--- config.mk ---
export PLATFORM = asap7
export DESIGN_NAME = tc_ps_gp_wr_data
export DESIGN_NICKNAME = d
export VERILOG_FILES = /design/src/rtl/tc_ps_gp_pkg.sv /design/src/rtl/tc_gp_shadow_bank.sv /design/src/rtl/tc_ps_gp_wr_data.sv
export SDC_FILE = /design/constraint.sdc
export NUM_CORES = 1
export LEC_CHECK = 0
export BUFFER_PORTS_ARGS = -buffer_cell BUFx3_ASAP7_75t_R
export CAP_MARGIN = 20
export CORE_MARGIN = 1.5
export CORE_UTILIZATION = 30
export CORNER = TC
export CTS_CLUSTER_SIZE = 24
export DETAILED_ROUTE_END_ITERATION = 8
export GPL_ROUTABILITY_DRIVEN = 0
export PLACE_DENSITY = 0.54
export SLEW_MARGIN = 10
export SYNTH_ARGS = -nofsm -noshare
export SYNTH_HDL_FRONTEND = slang
export SYNTH_SLANG_ARGS = --single-unit
--- constraint.sdc ---
# times in ps, capacitances in fF
create_clock -name clk_i -period 780 [get_ports clk_i]
set_input_delay 117 -clock clk_i [delete_from_list [all_inputs] [get_ports clk_i]]
set_output_delay 117 -clock clk_i [all_outputs]
set_load 2 [all_outputs]
--- src/rtl/tc_ps_gp_pkg.sv ---
// Shared constants for the TC PS general-purpose register block.
// Holds group codes, per-group register offsets and field widths so the write
// side (tc_ps_gp_wr_data) and the read side agree on one register map.
package tc_ps_gp_pkg;

  // Group codes (address bits above the register offset)
  localparam int unsigned GrpGlobal  = 0;
  localparam int unsigned GrpCapture = 1;
  localparam int unsigned GrpLaser   = 2;
  localparam int unsigned GrpBus     = 3;
  localparam int unsigned GrpOther   = 4;

  // Global group offsets
  localparam int unsigned OffGMode   = 0;
  localparam int unsigned OffGCommit = 1;
  localparam int unsigned OffGErrClr = 2;

  // Capture group offsets (shadow registers)
  localparam int unsigned OffCEnable = 0;
  localparam int unsigned OffCPeriod = 1;
  localparam int unsigned OffCGain   = 2;
  localparam int unsigned OffCThresh = 3;

  // Laser group offsets
  localparam int unsigned OffDPower  = 0;
  localparam int unsigned OffDFire   = 1;

  // Bus group offsets
  localparam int unsigned OffBAddr   = 0;
  localparam int unsigned OffBData   = 1;
  localparam int unsigned OffBStart  = 2;

  // Other group offsets
  localparam int unsigned OffRCtrl   = 0;

  // Field widths
  localparam int unsigned WGMode    = 3;
  localparam int unsigned WCPeriod  = 32;
  localparam int unsigned WCGain    = 8;
  localparam int unsigned WCThresh  = 18;
  localparam int unsigned WDPower   = 14;
  localparam int unsigned WBAddr    = 9;
  localparam int unsigned WBData    = 16;
  localparam int unsigned WRCtrl    = 4;

  // Capture shadow select, encoded as the capture register offset
  typedef enum logic [1:0] {
    CapEnable = 2'd0,
    CapPeriod = 2'd1,
    CapGain   = 2'd2,
    CapThresh = 2'd3
  } cap_sel_e;

  // Each group's offsets are contiguous from 0, so a register exists iff the
  // offset does not exceed the group's highest offset.
  function automatic logic is_mapped(input int unsigned grp, input int unsigned off);
    case (grp)
      GrpGlobal:  return off <= OffGErrClr;
      GrpCapture: return off <= OffCThresh;
      GrpLaser:   return off <= OffDFire;
      GrpBus:     return off <= OffBStart;
      GrpOther:   return off <= OffRCtrl;
      default:    return 1'b0;
    endcase
  endfunction

endpackage

--- src/rtl/tc_gp_shadow_bank.sv ---
// Capture settings bank: a shadow copy written by register writes and an
// active copy that only follows the shadows on a commit.
// Ports:
//   clk_i, rst_ni    clock, asynchronous active-low reset
//   wr_i, sel_i      shadow write strobe and target select
//   data_i           write data (each field takes its LSBs)
//   commit_i         copy all shadows into the active outputs
//   c_*_o            active capture settings
module tc_gp_shadow_bank
  import tc_ps_gp_pkg::*;
(
  input  logic                clk_i,
  input  logic                rst_ni,
  input  logic                wr_i,
  input  cap_sel_e            sel_i,
  input  logic [31:0]         data_i,
  input  logic                commit_i,
  output logic                c_enable_o,
  output logic [WCPeriod-1:0] c_period_o,
  output logic [WCGain-1:0]   c_gain_o,
  output logic [WCThresh-1:0] c_thresh_o
);

  logic                en_sh_q, en_sh_d;
  logic [WCPeriod-1:0] period_sh_q, period_sh_d;
  logic [WCGain-1:0]   gain_sh_q, gain_sh_d;
  logic [WCThresh-1:0] thresh_sh_q, thresh_sh_d;

  logic                en_act_q, en_act_d;
  logic [WCPeriod-1:0] period_act_q, period_act_d;
  logic [WCGain-1:0]   gain_act_q, gain_act_d;
  logic [WCThresh-1:0] thresh_act_q, thresh_act_d;

  always_comb begin
    en_sh_d      = en_sh_q;
    period_sh_d  = period_sh_q;
    gain_sh_d    = gain_sh_q;
    thresh_sh_d  = thresh_sh_q;
    en_act_d     = en_act_q;
    period_act_d = period_act_q;
    gain_act_d   = gain_act_q;
    thresh_act_d = thresh_act_q;

    if (wr_i) begin
      unique case (sel_i)
        CapEnable: en_sh_d     = data_i[0];
        CapPeriod: period_sh_d = data_i[WCPeriod-1:0];
        CapGain:   gain_sh_d   = data_i[WCGain-1:0];
        CapThresh: thresh_sh_d = data_i[WCThresh-1:0];
      endcase
    end

    // Commit takes the pre-write shadows; a coincident write stays pending.
    if (commit_i) begin
      en_act_d     = en_sh_q;
      period_act_d = period_sh_q;
      gain_act_d   = gain_sh_q;
      thresh_act_d = thresh_sh_q;
    end
  end

  always_ff @(posedge clk_i or negedge rst_ni) begin
    if (!rst_ni) begin
      en_sh_q      <= 1'b0;
      period_sh_q  <= '0;
      gain_sh_q    <= '0;
      thresh_sh_q  <= '0;
      en_act_q     <= 1'b0;
      period_act_q <= '0;
      gain_act_q   <= '0;
      thresh_act_q <= '0;
    end else begin
      en_sh_q      <= en_sh_d;
      period_sh_q  <= period_sh_d;
      gain_sh_q    <= gain_sh_d;
      thresh_sh_q  <= thresh_sh_d;
      en_act_q     <= en_act_d;
      period_act_q <= period_act_d;
      gain_act_q   <= gain_act_d;
      thresh_act_q <= thresh_act_d;
    end
  end

  assign c_enable_o = en_act_q;
  assign c_period_o = period_act_q;
  assign c_gain_o   = gain_act_q;
  assign c_thresh_o = thresh_act_q;

endmodule

--- src/rtl/tc_ps_gp_wr_data.sv ---
// Write side of the TC PS general-purpose register block.
// A write sampled at edge N is held in stage 1, moves to stage 2 at N+1 and
// updates its target (and raises wr_ack_o) at N+2. No stalls.
// Ports:
//   clk_i, rst_ni          clock, asynchronous active-low reset
//   wr_en_i/addr_i/wdata_i write strobe, address, data
//   commit_ext_i           external commit strobe (frame sync)
//   wr_ack_o               one-cycle acknowledge per write
//   wr_err_o/wr_err_addr_o sticky unmapped-write flag and first bad address
//   g_mode_o, g_commit_o   global mode, commit pulse
//   c_*_o                  active capture settings
//   d_power_o, d_fire_o    laser power level, fire pulse
//   b_addr_o/b_data_o/b_start_o  bus command, start pulse
//   r_ctrl_o               miscellaneous control
module tc_ps_gp_wr_data
  import tc_ps_gp_pkg::*;
#(
  parameter int unsigned WTH_ADDL = 10,
  parameter int unsigned WTH_ADDR = 32
) (
  input  logic                clk_i,
  input  logic                rst_ni,
  input  logic                wr_en_i,
  input  logic [WTH_ADDR-1:0] addr_i,
  input  logic [31:0]         wdata_i,
  input  logic                commit_ext_i,
  output logic                wr_ack_o,
  output logic                wr_err_o,
  output logic [WTH_ADDR-1:0] wr_err_addr_o,
  output logic [WGMode-1:0]   g_mode_o,
  output logic                g_commit_o,
  output logic                c_enable_o,
  output logic [WCPeriod-1:0] c_period_o,
  output logic [WCGain-1:0]   c_gain_o,
  output logic [WCThresh-1:0] c_thresh_o,
  output logic [WDPower-1:0]  d_power_o,
  output logic                d_fire_o,
  output logic [WBAddr-1:0]   b_addr_o,
  output logic [WBData-1:0]   b_data_o,
  output logic                b_start_o,
  output logic [WRCtrl-1:0]   r_ctrl_o
);

  // Pipeline stages
  logic                s1_vld_q, s2_vld_q;
  logic [WTH_ADDR-1:0] s1_addr_q, s2_addr_q;
  logic [31:0]         s1_wdata_q, s2_wdata_q;

  // Output state
  logic                wr_ack_q, wr_ack_d;
  logic                wr_err_q, wr_err_d;
  logic [WTH_ADDR-1:0] wr_err_addr_q, wr_err_addr_d;
  logic [WGMode-1:0]   g_mode_q, g_mode_d;
  logic                g_commit_q, g_commit_d;
  logic [WDPower-1:0]  d_power_q, d_power_d;
  logic                d_fire_q, d_fire_d;
  logic [WBAddr-1:0]   b_addr_q, b_addr_d;
  logic [WBData-1:0]   b_data_q, b_data_d;
  logic                b_start_q, b_start_d;
  logic [WRCtrl-1:0]   r_ctrl_q, r_ctrl_d;

  // Stage-2 decode
  logic [31:0] grp, off;
  logic        in_glb, in_cap, in_las, in_bus, in_oth;
  logic        commit, err_clr, cap_wr;
  cap_sel_e    cap_sel;

  assign grp = 32'(s2_addr_q[WTH_ADDR-1:WTH_ADDL]);
  assign off = 32'(s2_addr_q[WTH_ADDL-1:0]);

  assign in_glb = s2_vld_q && (grp == GrpGlobal);
  assign in_cap = s2_vld_q && (grp == GrpCapture);
  assign in_las = s2_vld_q && (grp == GrpLaser);
  assign in_bus = s2_vld_q && (grp == GrpBus);
  assign in_oth = s2_vld_q && (grp == GrpOther);

  // Register commit and external commit merge into a single pulse.
  assign commit  = commit_ext_i || (in_glb && (off == OffGCommit) && s2_wdata_q[0]);
  assign err_clr = in_glb && (off == OffGErrClr) && s2_wdata_q[0];
  assign cap_wr  = in_cap && (off <= OffCThresh);
  assign cap_sel = cap_sel_e'(off[1:0]);

  always_comb begin
    wr_ack_d      = s2_vld_q;
    g_commit_d    = commit;
    wr_err_d      = wr_err_q;
    wr_err_addr_d = wr_err_addr_q;
    g_mode_d      = g_mode_q;
    d_power_d     = d_power_q;
    b_addr_d      = b_addr_q;
    b_data_d      = b_data_q;
    r_ctrl_d      = r_ctrl_q;
    d_fire_d      = in_las && (off == OffDFire) && s2_wdata_q[0];
    b_start_d     = in_bus && (off == OffBStart) && s2_wdata_q[0];

    if (in_glb && (off == OffGMode))  g_mode_d  = s2_wdata_q[WGMode-1:0];
    if (in_las && (off == OffDPower)) d_power_d = s2_wdata_q[WDPower-1:0];
    if (in_bus && (off == OffBAddr))  b_addr_d  = s2_wdata_q[WBAddr-1:0];
    if (in_bus && (off == OffBData))  b_data_d  = s2_wdata_q[WBData-1:0];
    if (in_oth && (off == OffRCtrl))  r_ctrl_d  = s2_wdata_q[WRCtrl-1:0];

    if (err_clr) begin
      wr_err_d      = 1'b0;
      wr_err_addr_d = '0;
    end else if (s2_vld_q && !is_mapped(grp, off)) begin
      wr_err_d = 1'b1;
      // Keep the first offending address until software clears the flag.
      if (!wr_err_q) wr_err_addr_d = s2_addr_q;
    end
  end

  always_ff @(posedge clk_i or negedge rst_ni) begin
    if (!rst_ni) begin
      s1_vld_q      <= 1'b0;
      s1_addr_q     <= '0;
      s1_wdata_q    <= '0;
      s2_vld_q      <= 1'b0;
      s2_addr_q     <= '0;
      s2_wdata_q    <= '0;
      wr_ack_q      <= 1'b0;
      wr_err_q      <= 1'b0;
      wr_err_addr_q <= '0;
      g_mode_q      <= '0;
      g_commit_q    <= 1'b0;
      d_power_q     <= '0;
      d_fire_q      <= 1'b0;
      b_addr_q      <= '0;
      b_data_q      <= '0;
      b_start_q     <= 1'b0;
      r_ctrl_q      <= '0;
    end else begin
      s1_vld_q      <= wr_en_i;
      s1_addr_q     <= addr_i;
      s1_wdata_q    <= wdata_i;
      s2_vld_q      <= s1_vld_q;
      s2_addr_q     <= s1_addr_q;
      s2_wdata_q    <= s1_wdata_q;
      wr_ack_q      <= wr_ack_d;
      wr_err_q      <= wr_err_d;
      wr_err_addr_q <= wr_err_addr_d;
      g_mode_q      <= g_mode_d;
      g_commit_q    <= g_commit_d;
      d_power_q     <= d_power_d;
      d_fire_q      <= d_fire_d;
      b_addr_q      <= b_addr_d;
      b_data_q      <= b_data_d;
      b_start_q     <= b_start_d;
      r_ctrl_q      <= r_ctrl_d;
    end
  end

  tc_gp_shadow_bank u_shadow_bank (
    .clk_i      (clk_i),
    .rst_ni     (rst_ni),
    .wr_i       (cap_wr),
    .sel_i      (cap_sel),
    .data_i     (s2_wdata_q),
    .commit_i   (commit),
    .c_enable_o (c_enable_o),
    .c_period_o (c_period_o),
    .c_gain_o   (c_gain_o),
    .c_thresh_o (c_thresh_o)
  );

  assign wr_ack_o      = wr_ack_q;
  assign wr_err_o      = wr_err_q;
  assign wr_err_addr_o = wr_err_addr_q;
  assign g_mode_o      = g_mode_q;
  assign g_commit_o    = g_commit_q;
  assign d_power_o     = d_power_q;
  assign d_fire_o      = d_fire_q;
  assign b_addr_o      = b_addr_q;
  assign b_data_o      = b_data_q;
  assign b_start_o     = b_start_q;
  assign r_ctrl_o      = r_ctrl_q;

endmodule

== After elaboration in Yosys (flattened, before gate mapping) ==
Cells that the tools add are included.

* Register bits after elaboration: 331
* Input bits: 68
* Output and inout bits: 142
* Word-level logic and storage cells: 78

* $lt $le $gt $ge: 4
* Equal/unequal tests: 10
* Mux-type cells: 7
* Reductions and logical operators: 32

{| class="wikitable"
|+ Operators by type and width
! kind !! number
|-
| 32-bit 2-to-1 mux || 3
|-
| 32-bit zero test || 2
|-
| 22-bit by 2-bit equality test with 1-bit output (second input constant) || 2
|-
| 22-bit by 1-bit equality test with 1-bit output (second input constant) || 1
|-
| 22-bit by 3-bit equality test with 1-bit output (second input constant) || 1
|-
| 10-bit by 1-bit less-or-equal comparator with 1-bit output (second input constant) || 2
|-
| 10-bit by 2-bit less-or-equal comparator with 1-bit output (second input constant) || 2
|-
| 1-bit logical AND || 20
|-
| 10-bit by 1-bit equality test with 1-bit output (second input constant) || 1
|-
| 10-bit by 2-bit equality test with 1-bit output (second input constant) || 1
|-
| 2-bit AND reduction || 5
|-
| 2-bit equality test (second input constant) || 2
|-
| 1-bit one-hot mux with 4 select lines || 1
|-
| 1-bit 2-to-1 mux || 3
|-
| 2-bit by 1-bit equality test with 1-bit output (second input constant) || 1
|-
| 2-bit zero test || 1
|-
| 2-bit by 1-bit inequality test with 1-bit output (second input constant) || 1
|-
| 2-bit nonzero test || 1
|-
| 2-bit OR reduction || 1
|-
| 1-bit zero test || 1
|-
| 1-bit logical OR || 1
|}

== Longest topological paths before layout ==
Gate-level depths: netlist of the first run.

* Depth after elaboration: 9
* Depth in mapped cells: 9
* Depth with buffers taken out: 6

== Modules after synthesis ==
From an unflattened synthesis of the first run, not the netlist that was laid out.

* Cell total of the unflattened synthesis: 1125
* Area total of the unflattened synthesis: 187.878 um^2

{| class="wikitable"
|+ Modules (own cells, without submodules)
! module !! instances !! cells an instance !! area an instance (um^2) !! sequential area each (um^2)
|-
| tc_ps_gp_wr_data || 1 || 630 || 112.412 || 80.744
|-
| tc_gp_shadow_bank || 1 || 495 || 75.466 || 44.731
|}

== Worst setup path after synthesis of the first run ==
OpenSTA, ideal clock, no wires.

* Path type: reg2reg
* Start point: reg s2_addr_q[23]
* End point: reg wr_err_addr_q[10] (netlist: wr_err_addr_o[10])
* Library setup time: 25.9 ps
* Arrival: 295.1 ps
* Data required time: 754.1 ps
* Path slack: 459.0 ps
* Stages on the path, launching flop included: 8
* Buffers on the path: 1
* Clock period less this slack: 321.0 ps
* Cells stage by stage: DFFASRHQNx1 > AND4x2 > AND5x1 > AO33x2 > AO211x2 > OAI21x1 > BUFx6f > AOI21x1

* Word-level cells in the longest chain between the ends: 8
* Elaborated cells on any way between the ends: 17
* Those cells by class: eq/ne (5); mux (3); reduce/logical (9)

{| class="wikitable"
|+ Ends and longest elaborated chain
! item !! RTL line !! text
|-
| from (decl) || tc_ps_gp_wr_data.sv:46 || <nowiki>logic [WTH_ADDR-1:0] s1_addr_q, s2_addr_q;</nowiki>
|-
| from (signal assigned) || tc_ps_gp_wr_data.sv:136 || <nowiki>s2_addr_q <= s1_addr_q;</nowiki>
|-
| 22-bit by 2-bit equality test with 1-bit output or 32-bit zero test (tied branches) || tc_ps_gp_pkg.sv:57, tc_ps_gp_wr_data.sv:71 ||
|-
| 2-bit OR reduction (no source line) || -- ||
|-
| 1-bit one-hot mux with 4 select lines || tc_ps_gp_pkg.sv:57 || <nowiki>case (grp)</nowiki>
|-
| 1-bit 2-to-1 mux || tc_ps_gp_wr_data.sv:102 || <nowiki>if (err_clr) begin</nowiki>
|-
| 1-bit zero test || tc_ps_gp_wr_data.sv:105 || <nowiki>end else if (s2_vld_q && !is_mapped(grp, off)) begin</nowiki>
|-
| 1-bit logical AND || tc_ps_gp_wr_data.sv:105 ||
|-
| 2-bit nonzero test (no source line) || -- ||
|-
| 2-bit AND reduction (no source line) || -- ||
|-
| to (signal assigned) || tc_ps_gp_wr_data.sv:140 || <nowiki>wr_err_addr_q <= wr_err_addr_d;</nowiki>
|-
| to (decl) || tc_ps_gp_wr_data.sv:52 || <nowiki>logic [WTH_ADDR-1:0] wr_err_addr_q, wr_err_addr_d;</nowiki>
|}

Several ways; a longest one is shown, not always the timed one. The select of a mux whose other input is x is not followed.
A chain may end at the register's enable or synchronous reset.

== Worst setup path in the final report of the first run ==
* Start point: reg s2_addr_q[15]
* End point: reg wr_err_addr_q[7] (netlist: wr_err_addr_o[7])

Same word-level chain as after synthesis.

==> qor.yml, run 1 <==
ys_seq_area_share_pct: 67.95
cp-end-kind: "register"
cts-buffers-inserted: 20
synth_seq_cells: 331
power_frac_comb_pct: 11.4
die-area_um2: 773.4
rsz0062_at_grt: "false"
die_h_um: 27.81
ir_drop_uv: 1617
crit_required_ps: 844
synth_area_leader_cell: "DFFASRHQNx1"
fmax_ghz: 2.019
row_count: 91
place_ws_ps: 290.9
drt_wl_total_um: 4015
dr_wl_m3_um: 2017
hold_viol_final: 0
syn-cell-area_um2: 184.7
seq_power_share_pct: 45.4
power_mw: 0.8658
setup_violations: 0
crit_fanout: 34
switchingPower_mw: 0.2549
dpl.cell_count: 1730
layout-drive-gt1-share_pct: 24.92
grt_pass1_wl_um: 6016
hold_path_class: "in2async"
wl_m4_um: 324
root_buffer: "BUFx8"
ios: 210
drv_cap: 0
path_cells: "AND4x1 > AND5x1 > AO33x2 > AO211x2 > OAI21x1 > BUFx3 > AOI21x1"
grt_max_degree: 121
track_usage_pct: 6.197
fin_crit_sh_pct: 63.50
crit_path_start_kind: "register"
postRouteAntennaNets: 0
tns_ps: 0
power.internal_mw: 0.6108
cts_max_level: 1
start_util_pct: 30.32
drcViolationCount: 0
synth_flop_cell: "DFFASRHQNx1"
antennaDiodeCount: 0
cp_slowest_cell: "AO211x2"
clkPwrFrac_pct: 43.2
async_reset_ff_share_pct: 100.0
nets: 1640
postCtsSetupBuffers: 0
synthTopCellsByArea: "DFFASRHQNx1 68%, AOI21x1 7.1%, INVx1 5.1%"
cts_tree: "built"
clock-sinks: 331
cp_data_arrival_time_ps: 559
wl_m2_um: 1522
ctsHoldBuffers: 0
drt-initial-drc-count: 302
port-buffer-count: 209
powerDensity_nw_per_um2: 3792
grt_pass1_vias: 10220
synth.top_cell.area_share_pct: 67.95
fin_ws_ps: 284.7
routedWlPerCell_um: 2.272
synth_area_per_cell_um2: 0.1752
first_pass_iters: 3
clkLatencyLatePin_ps: 94
cpPeakStageDelay_ps: 82
post_cts_resized: 0
clock_path_buffers: 3
sw_frac_of_total_pct: 29.44
dp_hpwl_um: 2780
fillers: 2820
core-area_um2: 609.0
critical_path_class: "reg2reg"
status: "finished, final reports clean"
die_w_um: 27.81
ys_warn_count: 1
syn2layout_area_growth_pct: 23.65
power_leakage_nw: 150.7
clkTransAtPathRegs_ps: 17
slew_violations: 0
final.setup_skew_ps: 12.60
yosysUniqueCellTypes: 28
vias_per_cell: 6.218
worst_pin_slew_ps: 232.4
vias: 10990
syn_inst: 1054
max-slew-margin-rel_pct: 27.37
final.min_clock_period_ps: 495.3
grt-ovfl-total: 0
stdcell_count: 1767
[power groups by stage]
stage	clock network, mW	logic, mW	registers [mW]
after detailed placement	0	0.0982	0.402
after global placement	0	0.0976	0.402
after CTS	0.383	0.0984	0.394
after floorplan	0	0.0564	0.396
after global routing	0.397	0.106	0.394
final	0.374	0.0986	0.393
[synth_stat cells (3+ instances only)]
library cell	instances
DFFASRHQNx1	331
INVx1	217
AOI21x1	113
NAND2x1	87
AND3x1	84
OA21x2	84
AND2x2	46
BUFx2	37
BUFx3	13
AND4x1	8
AND5x1	6
AO21x1	4
BUFx6f	3
NAND3x1	3
[routing by layer]
| metal | track usage [%] | up-vias | part of all wire, % |
|---|---|---|---|
| M3 | 12.95 | 538 | 50 |
| M7 | 0 | - | 0 |
| M1 | - | 3950 | - |
| M6 | 0 | 0 | 0 |
| M2 | 14.00 | 6352 | 38 |
| M5 | 1.456 | 0 | 3.8 |
| M4 | 1.870 | 148 | 8.1 |
[final cells by class]
type                            instances  area (µm²)  area share (%)
Tie cell                              331       14.48           6.340
Clock buffer                           24       6.853           3.001
Timing Repair Buffer                  219       20.21           8.849
Clock inverter                         11       1.137          0.4980
Multi-Input combinational cell        452       45.40           19.88
Sequential cell                       331       125.5           54.95
Tap cell                              182       5.307           2.324
Inverter                              217       9.492           4.157
[cell families (layout without fill, tap and decap cells)]
logic type	after synthesis	in the layout	share of synthesized area [%]
adder cells (fa/ha/maj)	1	1	0.07106
buffers and inverters	270	471	7.453
XOR/XNOR	1	1	0.08685
flip-flops	331	331	67.95
AND/OR/NAND/NOR	245	245	12.06
other	1	331	0.02369
AO/OA/AOI/OAI	205	205	12.36
[worst max-delay path, delay by kind of cell, from the launching register on]
| family | cells | cell delay [ps] |
|---|---|---|
| buffers and inverters | 1 | 62 |
| and+or+nand+nor | 2 | 103 |
| DFF | 1 | 64 |
| AOI/OAI and AO/OA | 4 | 222 |
[state kept, by name, indices dropped and copies added (netlist names), 3 cells and up]
register                   cells
u_shadow_bank.thresh_sh_q     18
u_shadow_bank.c_thresh_o      18
s1_addr_q                     32
u_shadow_bank.period_sh_q     32
s1_wdata_q                    32
d_power_o                     14
b_data_o                      16
wr_err_addr_o                 32
r_ctrl_o                       4
u_shadow_bank.gain_sh_q        8
u_shadow_bank.c_period_o      32
u_shadow_bank.c_gain_o         8
s2_addr_q                     32
g_mode_o                       3
b_addr_o                       9
s2_wdata_q                    32
[through the flow]
step | utilization [%] | instance area (µm²) | hold slack, ps
after floorplan | - | 199.1 | 46.63
after global placement | 36.04 | 219.5 | 46.77
after detailed placement | 36.04 | 219.5 | 46.91
after CTS | 37.35 | 227.5 | 15.73
after global routing | 37.50 | 228.4 | 15.28
final | 37.50 | 228.4 | 16.62
[layout by cell type (no fill, tap or decap), types with 2 or more instances in the layout]
master	instances
NAND2x1	87
AND2x2	46
BUFx16f	18
AO21x1	3
BUFx10	3
AND5x1	6
INVx1	217
OR4x1	2
BUFx6f	2
OA21x2	84
DFFASRHQNx1	331
INVx3	4
OR3x1	2
TIEHIx1	331
INVx4	6
NAND3x1	3
OR2x2	2
BUFx24	2
AOI21x1	113
BUFx3	213
AND3x1	84
NOR2x1	2
BUFx8	5
AND4x1	8
[worst paths after layout]
| kind | start | to | slack [ps] | cells past startpoint |
|---|---|---|---|---|
| min in group clk_i | addr_i[23] | s1_addr_q[23]$_DFF_PN0_ | 21 | 1 |
| max | s2_addr_q[15]$_DFF_PN0_ | wr_err_addr_o[7]$_DFFE_PN0P_ | 285 | 7 |
| max in group asynchronous | rst_ni | wr_err_addr_o[30]$_DFFE_PN0P_ | 553 | 3 |
| min | rst_ni | b_data_o[11]$_DFFE_PN0P_ | 17 | 1 |
| min reg2reg | s1_addr_q[6]$_DFF_PN0_ | s2_addr_q[6]$_DFF_PN0_ | 39 | 1 |
| max reg2reg | s2_addr_q[15]$_DFF_PN0_ | wr_err_addr_o[7]$_DFFE_PN0P_ | 285 | 7 |
(Power assumes the default switching activity.)
==> inputs of run 2 (changes only) <==
- clock period: 780 -> 490 ps (I/O delays scaled with it)
==> run 2 against run 1 <==
Compared with the run above:
- cell count rose by 8.0%
- clock-buffer cell count rose by 3
- final area rose by 4.5%
- via count rose by 4.1%
- hold slack got worse by 1.8 ps
- combinational power rose by 76%
- largest cell class unchanged
==> qor.yml, run 2 (synthesis gave the netlist of run 1 again) <==
final_cell_mix: "331 x DFFASRHQNx1, 331 x TIEHIx1, 220 x BUFx3"
clkTransAtPathRegs_ps: 18  # about the same
row_count: 91  # unchanged
fin_util_pct: 39.19  # +1.7 points
syn2layout_area_growth_pct: 29.24
crit_path_start_kind: "register"
max-slew-margin-rel_pct: 40.55  # +13 points
design_area_um2: 238.7  # +4.5%
power_mw: 1.392  # +61%
track_usage_pct: 6.211  # +0.014 points
die-area_um2: 773.4  # unchanged
drcViolationCount: 0  # unchanged
fillers: 2930  # +3.9%
fin_crit_sh_pct: 80.77  # +17 points
placed_area_um2: 220.6  # +0.50%
clock-sinks: 331  # unchanged
clock_path_buffers: 3  # unchanged
vias: 11440  # +4.1%
tns_ps: 0  # unchanged
grt-ovfl-total: 0  # unchanged
cts_tree: "built"
final.min_clock_period_ps: 395.8  # -99.55 ps
power_leakage_nw: 161.1  # +6.9%
postRouteAntennaNets: 0  # unchanged
nets: 1781  # +8.6%
cts-buffers-inserted: 20  # unchanged
first_pass_iters: 4  # +1
setup_violations: 0  # unchanged
worstHoldPathCells: 3
port-buffer-count: 209  # unchanged
fin_ws_ps: 94.22  # -190.5 ps
powerDensity_nw_per_um2: 5833  # +54%
hold_path_class: "in2reg"
start_util_pct: 30.32  # unchanged
clkLatencyLatePin_ps: 91  # -3 ps
cp_slowest_cell: "DFFASRHQNx1"
hold_viol_final: 0  # unchanged
grt_pass1_vias: 10820  # +5.9%
place_ws_ps: 95.09  # -195.9 ps
drv_cap: 0  # unchanged
core-area_um2: 609.0  # unchanged
drt-initial-drc-count: 257  # -15%
reg2reg_depth: 7  # unchanged
postCtsSetupBuffers: 0  # unchanged
layout-drive-gt1-share_pct: 31.09  # +6.2 points
crit_fanout: 17  # -50%
dp_hpwl_um: 2838  # +2.1%
vias_per_cell: 5.992  # -3.6%
routedWlPerCell_um: 2.094  # -7.8%
cts_max_level: 1  # unchanged
stdcell_count: 1909  # +8.0%
dpl.cell_count: 1740  # +0.58%
critical_path_class: "reg2reg"
grt_max_degree: 127  # +5.0%
grt_pass1_wl_um: 6093  # +1.3%
rsz0062_at_grt: "false"
cp-end-kind: "register"
drt_wl_total_um: 3998  # -0.42%
final.setup_skew_ps: 9.756  # -2.845 ps
status: "finished, final reports clean"
cpPeakStageDelay_ps: 87  # +4 ps
cp_data_arrival_time_ps: 466  # -93 ps
crit_required_ps: 560  # -283 ps
path_cells: "INVx1 > AND4x1 > AO33x2 > AO211x2 > OAI21x1 > BUFx6f > AOI21x1"
ios: 210  # unchanged
die_w_um: 27.81  # unchanged
die_h_um: 27.81  # unchanged
antennaDiodeCount: 0  # unchanged
slew_violations: 0  # unchanged
root_buffer: "BUFx8"
hold_ws_ps: 14.85  # -1.766 ps
worst_pin_slew_ps: 190.2  # -42.19 ps
ir_drop_uv: 2354  # +46%
fmax_ghz: 2.527  # +25%
run 2: metal layers:
layer	wire length (µm)	GRT usage, %	vias to the layer above
M1	-	-	4233
M2	1546	14.07	6565
M3	2000	13.02	498
M4	300	1.785	143
M5	151	1.456	0
M6	0	0	0
M7	0	0	-
run 2: critical path, delay by kind of cell, from the launching register on:
kind	cells	cell delay, ps
AOI/OAI and AO/OA	4	143
buffers and inverters	2	86
DFF	1	87
and+or+nand+nor	1	49
run 2: path summary, 6_finish.rpt:
kind                                           endpoint  slack [ps]               startpoint
max                        wr_err_addr_o[7]$_DFFE_PN0P_          94   s2_addr_q[0]$_DFF_PN0_
min                            s1_wdata_q[17]$_DFF_PN0_          15              wdata_i[17]
max reg2reg                wr_err_addr_o[7]$_DFFE_PN0P_          94   s2_addr_q[0]$_DFF_PN0_
min reg2reg                     s2_addr_q[10]$_DFF_PN0_          42  s1_addr_q[10]$_DFF_PN0_
max in group asynchronous       s2_addr_q[10]$_DFF_PN0_         251                   rst_ni
min in group asynchronous      s2_wdata_q[11]$_DFF_PN0_          17                   rst_ni
run 2: cell type report:
class | count | area (µm²) | area share (%)
Clock inverter | 9 | 1.064 | 0.4460
Timing Repair Buffer | 360 | 30.50 | 12.78
Sequential cell | 331 | 125.5 | 52.57
Tap cell | 182 | 5.307 | 2.224
Tie cell | 331 | 14.48 | 6.066
Inverter | 217 | 9.492 | 3.977
Multi-Input combinational cell | 452 | 45.40 | 19.02
Clock buffer | 27 | 6.940 | 2.908
run 2: what timing repair did:
action                    4_1_cts  5_1_grt
resized for setup               0        0
hold buffers                  131        1
hold endpoints to repair       96       16
run 2: report_power, final:
| group | internal (mW) | total, mW | switching, mW | leakage [nW] |
|---|---|---|---|---|
| logic | 0.0785 | 0.174 | 0.0950 | 94.6 |
| clock network | 0.304 | 0.593 | 0.289 | 11.7 |
| registers | 0.602 | 0.625 | 0.0234 | 54.7 |
| total | 0.984 | 1.39 | 0.408 | 161 |
==> inputs of run 3 (changes only) <==
- PLACE_DENSITY: 0.54 -> 0.56
- clock period: 490 -> 360 ps (I/O delays scaled with it)
==> run 3 against run 2 <==
Compared with the run above:
- sequential share of layout area shrank 1.5 points
- clock-buffer cell count grew 3
- global-route usage grew 0.36 points
- critical path depth shrank 1
- worst setup slack lost 87 ps
- clock power grew 39%
- die area is the same
- via count grew 3.9%
- register-to-register slack lost 87 ps
- non-clock buffer count grew 85
- maximum frequency grew 12%
- routed wire length grew 6.0%
==> qor.yml, run 3 (synthesis gave the netlist of run 1 again) <==
drt_wl_total_um: 4238  # +6.0%
ir_drop_uv: 3113  # +32%
start_util_pct: 30.32  # unchanged
hold_path_class: "in2reg"
multi_input_area_um2: 45.40  # unchanged
nets: 1866  # +4.8%
final.min_clock_period_ps: 352.9  # -42.87 ps
vias_per_cell: 5.960  # -0.53%
clock_path_buffers: 3  # unchanged
cp-end-kind: "register"
die-area_um2: 773.4  # unchanged
power.internal_mw: 1.381  # +40%
status: "finished, final reports clean"
hold_ws_ps: 10.41  # -4.446 ps
regArea_um2: 125.5  # unchanged
switchingPower_mw: 0.5507  # +35%
fillers: 2890  # -1.4%
max-slew-margin-rel_pct: 44.27  # +3.7 points
reg2reg_depth: 6  # -1
hold_viol_final: 0  # unchanged
r2r-end: "u_shadow_bank.c_period_o[20]$_DFFE_PN0P_"
grt_pass1_wl_um: 6408  # +5.2%
r2r_start: "s2_addr_q[8]$_DFF_PN0_"
drv_cap: 0  # unchanged
grt-ovfl-total: 0  # unchanged
clkLatencyLatePin_ps: 93  # +2 ps
crit_path_start_kind: "register"
final.setup_skew_ps: 11.44  # +1.686 ps
fmax_ghz: 2.834  # +12%
sw_frac_of_total_pct: 28.50  # -0.79 points
first_pass_iters: 3  # -1
die_w_um: 27.81  # unchanged
postRouteAntennaNets: 0  # unchanged
slew_violations: 0  # unchanged
clkTransAtPathRegs_ps: 18  # about the same
cts-buffers-inserted: 20  # unchanged
row_count: 91  # unchanged
root_buffer: "BUFx8"
routedWlPerCell_um: 2.125  # +1.5%
fin_crit_sh_pct: 98.03  # +17 points
final_cell_mix: "331 x DFFASRHQNx1, 331 x TIEHIx1, 227 x BUFx3"
syn2layout_area_growth_pct: 33.05
clock-sinks: 331  # unchanged
grt_max_degree: 115  # -9.4%
clkPwrFrac_pct: 42.8  # +0.2 points
drt-initial-drc-count: 244  # -5.1%
cp-endpoint: "u_shadow_bank.c_period_o[20]$_DFFE_PN0P_"
cts_tree: "built"
vias: 11890  # +3.9%
cp_data_arrival_time_ps: 421  # -45 ps
port-buffer-count: 209  # unchanged
seq_power_share_pct: 44.1  # -0.8 points
rsz0062_at_grt: "false"
rrSetupSlack_ps: 7  # -87 ps
layout-drive-gt1-share_pct: 34.33  # +3.2 points
antennaDiodeCount: 0  # unchanged
postCtsSetupBuffers: 0  # unchanged
worst_pin_slew_ps: 178.3  # -11.90 ps
ios: 210  # unchanged
cts_max_level: 1  # unchanged
dp_hpwl_um: 2947  # +3.8%
track_usage_pct: 6.573  # +0.36 points
crit_fanout: 36  # +19
tns_ps: 0  # unchanged
crit_required_ps: 428  # -133 ps
grt_pass1_vias: 11130  # +2.9%
die_h_um: 27.81  # unchanged
setup_violations: 0  # unchanged
crit_start: "s2_addr_q[8]$_DFF_PN0_"
powerDensity_nw_per_um2: 7864  # +35%
drcViolationCount: 0  # unchanged
critical_path_class: "reg2reg"
power_leakage_nw: 169.7  # +5.4%
core-area_um2: 609.0  # unchanged
power_frac_comb_pct: 13.1  # +0.6 points
## run 3: cell types whose count changed in the layout (fill, tap and decap cells not counted), sizes merged
cell	delta
BUF	+88
INV	-2
CKINVDC	-1
## run 3: area by class of cell
type / count / share of cell area, %
multi-input combinational: 452 / 18.48
inverter: 217 / 3.863
tap: 182 / 2.160
tie: 331 / 5.892
clock buffer: 30 / 3.092
clock inverter: 6 / 0.1958
timing repair buffer: 445 / 15.25
sequential: 331 / 51.07
## run 3: what timing repair did
| item | in CTS | in global routing |
|---|---|---|
| hold endpoints to repair | 135 | 9 |
| resized for setup | 0 | 1 |
| hold buffers | 198 | 2 |
| setup endpoints to repair | 0 | 7 |
## run 3: power by group through the flow
stage	registers, mW	logic [mW]	clock network (mW)
final	0.852	0.254	0.827
after global routing	0.854	0.271	0.874
after CTS	0.853	0.254	0.842
after detailed placement	0.870	0.218	0
after global placement	0.871	0.216	0
after floorplan	0.857	0.122	0
## run 3: through the flow
| step | instance area [µm²] | power, mW | setup WS, ps | util, % | cells |
|---|---|---|---|---|---|
| 6_report | 245.7 | 1.932 | 7.093 | 40.35 | 1994 |
| 2_1_floorplan | 199.1 | 0.9797 | 39.04 | - | 1384 |
| 5_1_grt | 245.7 | 1.999 | 0.3163 | 40.35 | 1994 |
| 3_3_place_gp | 222.5 | 1.086 | 19.88 | 36.54 | 1757 |
| 3_5_place_dp | 222.5 | 1.088 | 16.12 | 36.54 | 1757 |
| 4_1_cts | 245.1 | 1.949 | 8.535 | 40.24 | 1991 |
## run 3: how the worst min path moves through the flow
| stage | from | endpoint | slack, ps | cells after the start |
|---|---|---|---|---|
| 6_report | addr_i[17] | s1_addr_q[17]$_DFF_PN0_ | 10 | 4 |
| 5_1_grt | wdata_i[2] | s1_wdata_q[2]$_DFF_PN0_ | 4 | 4 |
| 4_1_cts | addr_i[8] | s1_addr_q[8]$_DFF_PN0_ | 5 | 4 |
| 3_5_place_dp | s1_addr_q[4]$_DFF_PN0_ | s2_addr_q[4]$_DFF_PN0_ | 47 | 1 |
| 3_3_place_gp | s1_addr_q[31]$_DFF_PN0_ | s2_addr_q[31]$_DFF_PN0_ | 47 | 1 |
| 2_1_floorplan | rst_ni | b_addr_o[0]$_DFFE_PN0P_ | 33 | 0 |
## run 3: worst max-delay path: stages, from the launching register on
cell and delay, ps:
DFFASRHQNx1 64, AND4x1 48, AND4x1 49, AND3x1 34, AO21x2 38, BUFx6f 40, OA21x2 34
## run 3: routing by layer
metal	up-vias	track usage, %	wire length (µm)
M7	-	0	0
M6	0	0	0
M5	0	1.342	156
M4	124	2.320	375
M3	591	13.51	2072
M2	6767	15.00	1633
M1	4403	-	-
